File: src/rtl/rf_riscv_sb_if.sv
// Register-file / scoreboard port bundle: read ports, writeback, issue reservation.
// The master drives addresses, writeback and issue requests; the slave is the register file.
interface rf_riscv_sb_if #(
  parameter int XLEN = 32,
  parameter int NREG = 32
);
  localparam int AW = $clog2(NREG);

  logic [AW-1:0]   read_addr1_i;
  logic [AW-1:0]   read_addr2_i;
  logic [XLEN-1:0] read_data1_o;
  logic [XLEN-1:0] read_data2_o;
  logic            busy1_o;
  logic            busy2_o;
  logic            write_enable_i;
  logic [AW-1:0]   write_addr_i;
  logic [XLEN-1:0] write_data_i;
  logic            issue_valid_i;
  logic [AW-1:0]   issue_rd_i;
  logic            issue_ready_o;
  logic [AW:0]     busy_count_o;

  modport master (
    output read_addr1_i, read_addr2_i, write_enable_i, write_addr_i, write_data_i,
           issue_valid_i, issue_rd_i,
    input  read_data1_o, read_data2_o, busy1_o, busy2_o, issue_ready_o, busy_count_o
  );

  modport slave (
    input  read_addr1_i, read_addr2_i, write_enable_i, write_addr_i, write_data_i,
           issue_valid_i, issue_rd_i,
    output read_data1_o, read_data2_o, busy1_o, busy2_o, issue_ready_o, busy_count_o
  );
endinterface

File: src/rtl/rf_riscv_sb.sv
// RISC-V integer register file with a busy-bit scoreboard for in-flight writebacks.
// Two combinational read ports, one writeback port, one destination-reservation port.
module rf_riscv_sb #(
  parameter int XLEN   = 32,
  parameter int NREG   = 32,
  parameter int BYPASS = 1
) (
  input  logic          clk_i,
  input  logic          rst_ni,
  rf_riscv_sb_if.slave  bus
);
  localparam int AW = $clog2(NREG);

  logic [XLEN-1:0] regs_q [NREG];
  logic [NREG-1:0] busy_q, busy_d;
  logic [AW:0]     count_q, count_d;

  logic wr_en;
  logic fwd1, fwd2;
  logic issue_ready;
  logic issue_set;

  function automatic logic [AW:0] popcount(input logic [NREG-1:0] v);
    logic [AW:0] c;
    c = '0;
    for (int i = 0; i < NREG; i++) c = c + {{AW{1'b0}}, v[i]};
    return c;
  endfunction

  assign wr_en = bus.write_enable_i && (bus.write_addr_i != '0);

  // Same-cycle writeback is visible to readers only when forwarding is enabled.
  assign fwd1 = (BYPASS != 0) && wr_en && (bus.write_addr_i == bus.read_addr1_i);
  assign fwd2 = (BYPASS != 0) && wr_en && (bus.write_addr_i == bus.read_addr2_i);

  assign bus.read_data1_o = (bus.read_addr1_i == '0) ? '0 :
                            fwd1 ? bus.write_data_i : regs_q[bus.read_addr1_i];
  assign bus.read_data2_o = (bus.read_addr2_i == '0) ? '0 :
                            fwd2 ? bus.write_data_i : regs_q[bus.read_addr2_i];

  assign bus.busy1_o = busy_q[bus.read_addr1_i] && !fwd1;
  assign bus.busy2_o = busy_q[bus.read_addr2_i] && !fwd2;

  // A writeback landing on the requested register this cycle frees it for re-reservation.
  assign issue_ready = !busy_q[bus.issue_rd_i] || (bus.issue_rd_i == '0) ||
                       (bus.write_enable_i && (bus.write_addr_i == bus.issue_rd_i));
  assign bus.issue_ready_o = issue_ready;
  assign issue_set = bus.issue_valid_i && issue_ready && (bus.issue_rd_i != '0);

  always_comb begin
    busy_d = busy_q;
    if (wr_en)     busy_d[bus.write_addr_i] = 1'b0;
    if (issue_set) busy_d[bus.issue_rd_i]   = 1'b1;
    count_d = popcount(busy_d);
  end

  assign bus.busy_count_o = count_q;

  always_ff @(posedge clk_i or negedge rst_ni) begin
    if (!rst_ni) begin
      busy_q  <= '0;
      count_q <= '0;
    end else begin
      busy_q  <= busy_d;
      count_q <= count_d;
    end
  end

  always_ff @(posedge clk_i or negedge rst_ni) begin
    if (!rst_ni) begin
      for (int i = 0; i < NREG; i++) regs_q[i] <= '0;
    end else if (wr_en) begin
      regs_q[bus.write_addr_i] <= bus.write_data_i;
    end
  end
endmodule

File: src/flat_wrapper.sv
// flat-port wrapper written by rule: the top's interface ports become plain ports
module rf_riscv_sb_flat 
#(
  parameter int XLEN   = 32,
  parameter int NREG   = 32,
  parameter int BYPASS = 1
)
  (clk_i, rst_ni, bus_read_addr1_i, bus_read_addr2_i, bus_write_enable_i, bus_write_addr_i, bus_write_data_i, bus_issue_valid_i, bus_issue_rd_i, bus_read_data1_o, bus_read_data2_o, bus_busy1_o, bus_busy2_o, bus_issue_ready_o, bus_busy_count_o);
  rf_riscv_sb_if #(.XLEN(XLEN), .NREG(NREG)) bus_i ();
  input  logic clk_i;
  input  logic rst_ni;
  input wire logic [$bits(bus_i.read_addr1_i)-1:0] bus_read_addr1_i;
  input wire logic [$bits(bus_i.read_addr2_i)-1:0] bus_read_addr2_i;
  input wire logic [$bits(bus_i.write_enable_i)-1:0] bus_write_enable_i;
  input wire logic [$bits(bus_i.write_addr_i)-1:0] bus_write_addr_i;
  input wire logic [$bits(bus_i.write_data_i)-1:0] bus_write_data_i;
  input wire logic [$bits(bus_i.issue_valid_i)-1:0] bus_issue_valid_i;
  input wire logic [$bits(bus_i.issue_rd_i)-1:0] bus_issue_rd_i;
  output wire logic [$bits(bus_i.read_data1_o)-1:0] bus_read_data1_o;
  output wire logic [$bits(bus_i.read_data2_o)-1:0] bus_read_data2_o;
  output wire logic [$bits(bus_i.busy1_o)-1:0] bus_busy1_o;
  output wire logic [$bits(bus_i.busy2_o)-1:0] bus_busy2_o;
  output wire logic [$bits(bus_i.issue_ready_o)-1:0] bus_issue_ready_o;
  output wire logic [$bits(bus_i.busy_count_o)-1:0] bus_busy_count_o;
  assign bus_i.read_addr1_i = bus_read_addr1_i;
  assign bus_i.read_addr2_i = bus_read_addr2_i;
  assign bus_i.write_enable_i = bus_write_enable_i;
  assign bus_i.write_addr_i = bus_write_addr_i;
  assign bus_i.write_data_i = bus_write_data_i;
  assign bus_i.issue_valid_i = bus_issue_valid_i;
  assign bus_i.issue_rd_i = bus_issue_rd_i;
  assign bus_read_data1_o = bus_i.read_data1_o;
  assign bus_read_data2_o = bus_i.read_data2_o;
  assign bus_busy1_o = bus_i.busy1_o;
  assign bus_busy2_o = bus_i.busy2_o;
  assign bus_issue_ready_o = bus_i.issue_ready_o;
  assign bus_busy_count_o = bus_i.busy_count_o;
  rf_riscv_sb #(.XLEN(XLEN), .NREG(NREG), .BYPASS(BYPASS)) u_core (.clk_i(clk_i), .rst_ni(rst_ni), .bus(bus_i));
endmodule
File: config.mk
export PLATFORM = ihp-sg13g2
export DESIGN_NAME = rf_riscv_sb_flat
export DESIGN_NICKNAME = d
export VERILOG_FILES = /design/src/rtl/rf_riscv_sb_if.sv /design/src/rtl/rf_riscv_sb.sv /design/src/flat_wrapper.sv
export SDC_FILE = /design/constraint.sdc
export NUM_CORES = 2
export LEC_CHECK = 0
export ABC_AREA = 0
export BUFFER_PORTS_ARGS = -buffer_cell sg13g2_buf_2
export CELL_PAD_IN_SITES_DETAIL_PLACEMENT = 1
export CELL_PAD_IN_SITES_GLOBAL_PLACEMENT = 2
export CORE_UTILIZATION = 48
export CTS_CLUSTER_SIZE = 4
export DETAILED_ROUTE_END_ITERATION = 8
export PLACE_DENSITY_LB_ADDON = 0.1
export SLEW_MARGIN = 10
export SYNTH_ARGS = -nofsm -noshare
export SYNTH_HDL_FRONTEND = slang
export SYNTH_SLANG_ARGS = --single-unit
export TNS_END_PERCENT = 1
File: constraint.sdc
create_clock -name clk_i -period 8.4 [get_ports clk_i]
set_input_delay 1.68 -clock clk_i [delete_from_list [all_inputs] [get_ports clk_i]]
set_output_delay 1.68 -clock clk_i [all_outputs]
set_load 0.01 [all_outputs]
==> metrics <==
Hold Crit Class flop to flop; # hold bufs at CTS 0; PostCTS Resize Cnt 0; syn_area_per_cell between 20 and 25 sq um; Synth Register Bits just over 1000; worst slew pin tran approximately 2100 ps; core area around 0.22 sq mm; Iter 0 DRT Violations ~2200; Final Hold Vio Count 0; largest cells by area after synthesis dfrbpq_1 (48%), mux2_1 (20%), mux4_1 (18%); global route overflow 0; compound-cell area share of the yosys netlist under 10%; Post-Syn Area 0.105 sq mm; row cnt about 120; Setup Viol. Count Final 0; pwr/cell area 158 mW/mm^2; vias in the first global route about 43000; XOR/XNOR Fraction of Synth Area less than 1%; RSZ-0062 raised after global routing no; Critical Path AT around 4700 ps; Pleak between 6000 and 7000 nW; peak supply drop about 5.5 mV; deepest clock path buffer count 4; IO Pins around 130; crit end category output pin; drt drc 0; Fin Hold WS approximately 330 ps; Yosys warning count 1; largest area contributor in the netlist dfrbpq_1; Root Buffer buf_16; Pwr Total around 20 mW; worst rel slew slack ~15%; DRT antenna net count 0; fillers 11753; sequential cell area roughly 0.05 sq mm; max-fanout violation count 1; n_diodes 0; global-route wire length before repair roughly 400000 microns; commonest non-fill, non-tap cell in the layout mux2_1; Cells after DPL between 4000 and 5000; Synth top area share 47.9%; router iterations before antenna repair 4; Chip Height 503 microns; Num CTS Buffers approximately 340; final slew viol count 0; Metal4 wire len between 4000 and 5000 microns; Metal3 routed WL 136000 microns; Area Growth Syn to Fin 17.1%; largest net degree at the start of global routing 17; simple-gate share of the synthesized area roughly 4.8%; dpl hpwl between 200000 and 250000 microns; Final Non-Filler Cells 5043; Tap Cells 0; largest family of logic cells by synthesized area multiplexers; Critical Path RT around 6700 ps; # clock sinks between 1000 and 1500; highest-count cells in the layout ignoring fill and taps mux2_1 (1147), dfrbpq_1 (1029), buf_1 (752); Clock transition at path regs roughly 20 ps; via count roughly 40000; CTS tree built; die width about 500 microns; die area approximately 0.25 sq mm; CP max FO 8; DRT Metal2 WL roughly 140000 microns; MaxCap Viol Count 0; area occupied by multi-input gates ~0.050 sq mm; Post-CTS Repair Setup Buffers 0; Final nets roughly 5100; achievable frequency ~0.16 GHz; GRT Overall Usage 13.9%; unique cell type count in the Yosys netlist 38; drt total wl roughly 280000 microns; final setup TNS 0 ps; layout cell share with drive strength beyond 1 around 9.7%; H-tree depth 6; GP Congestion ~0.48; Post-Syn Instances between 4000 and 5000; fin crit period 6370 ps; skew final about 11 ps; post-synthesis mux area share a little under two fifths; failing checks max-fanout violations; predominant post-synthesis flop cell dfrbpq_1; CP startpoint kind input port; later-pin clock latency in the skew report 430 ps; post-DR vias/cell about 8; port buffer count 128; Initial Util approximately half; outcome finished, violations left; routed length per instance between 50 and 60 microns; period utilization around three quarters; Syn Nets 4435; Seq/Total Area, Yosys approximately 48%; initial antenna violation count 2; worst setup path class input port to output pin
[metrics by stage]
step | cell area [sq um] | setup slack, ps | utilization, %
final | 123000 | 2030 | 56.7
after global routing | 123000 | 1790 | 56.7
after CTS | 123000 | 1950 | 56.7
after detailed placement | 108000 | 1950 | 49.5
after global placement | 108000 | 1960 | 49.5
after floorplan | 105000 | 3340 | -
[layer usage]
layer   vias to the layer above  share of wire [%]  track usage (%)
Metal1                    19102                  -                -
Metal2                    20061                 49             31.2
Metal3                      622                 49             24.7
Metal4                        6                1.6            0.162
Metal5                        -              0.013                0
[power breakdown]
group | switching, mW | internal, mW | total [mW]
registers | 0.535 | 7.94 | 8.48
clock network | 2.19 | 5.95 | 8.15
logic | 1.30 | 1.59 | 2.89
total | 4.03 | 15.5 | 19.5
[layout make-up]
class / count / share of cell area (%)
clock buffers: 345 / 12.7
clock inverters: 2 / 0.0103
inverters: 57 / 0.258
multi-input cells: 2724 / 40.7
flip-flops and latches: 1029 / 40.9
tie cells: 1 / 0.00589
repair buffers: 885 / 5.41
[registers in the layout, summed over array words and instances, names as in the netlist]
signal                   flops
u_core.bus.busy_count_o      6
u_core.regs_q              992
u_core.busy_q               31
[cell usage after synthesis, types with 19 or more instances]
library cell and instances:
mux2_1 1147, dfrbpq_1 1029, buf_1 527, mux4_1 495, o21ai_1 172, a21oi_1 135
nand2_1 127, nand2b_1 89, nor2_1 89, a221oi_1 69, nor2b_1 59, nor3_1 58
inv_1 55, nand3_1 52, a22oi_1 50, xnor2_1 38, buf_2 27, nor4_1 23
a21o_1 21, and2_1 21, xor2_1 19
[critical path, cell delays in order]
cell	delay, ps
buf_2	140
buf_1	260
buf_1	310
buf_1	260
buf_1	260
buf_1	260
buf_1	320
buf_1	280
mux4_1	220
nor2b_1	120
a21oi_1	60
mux4_1	240
o21ai_1	140
buf_2	130
[cells by family after synthesis]
| logic type | after synthesis |
|---|---|
| AO/OA/AOI/OAI | 448 |
| multiplexers | 1642 |
| flip-flops | 1029 |
| other | 1 |
| buffers and inverters | 625 |
| AND/OR/NAND/NOR | 577 |
| XOR/XNOR | 57 |
[final timing paths]
| check | from | end | slack (ps) | cells past startpoint |
|---|---|---|---|---|
| max | bus_read_addr1_i[0] | bus_read_data1_o[29] | 2030 | 14 |
| min | u_core.regs_q[300] | u_core.regs_q[300] | 330 | 1 |
| max reg2reg | u_core.busy_q[19] | u_core.bus.busy_count_o[2] | 4300 | 19 |
| min reg2reg | u_core.regs_q[300] | u_core.regs_q[300] | 330 | 1 |
| max in group asynchronous | rst_ni | u_core.regs_q[396] | 4800 | 9 |
| min in group asynchronous | rst_ni | u_core.bus.busy_count_o[4] | 1600 | 1 |
(Power assumes the default switching activity.)
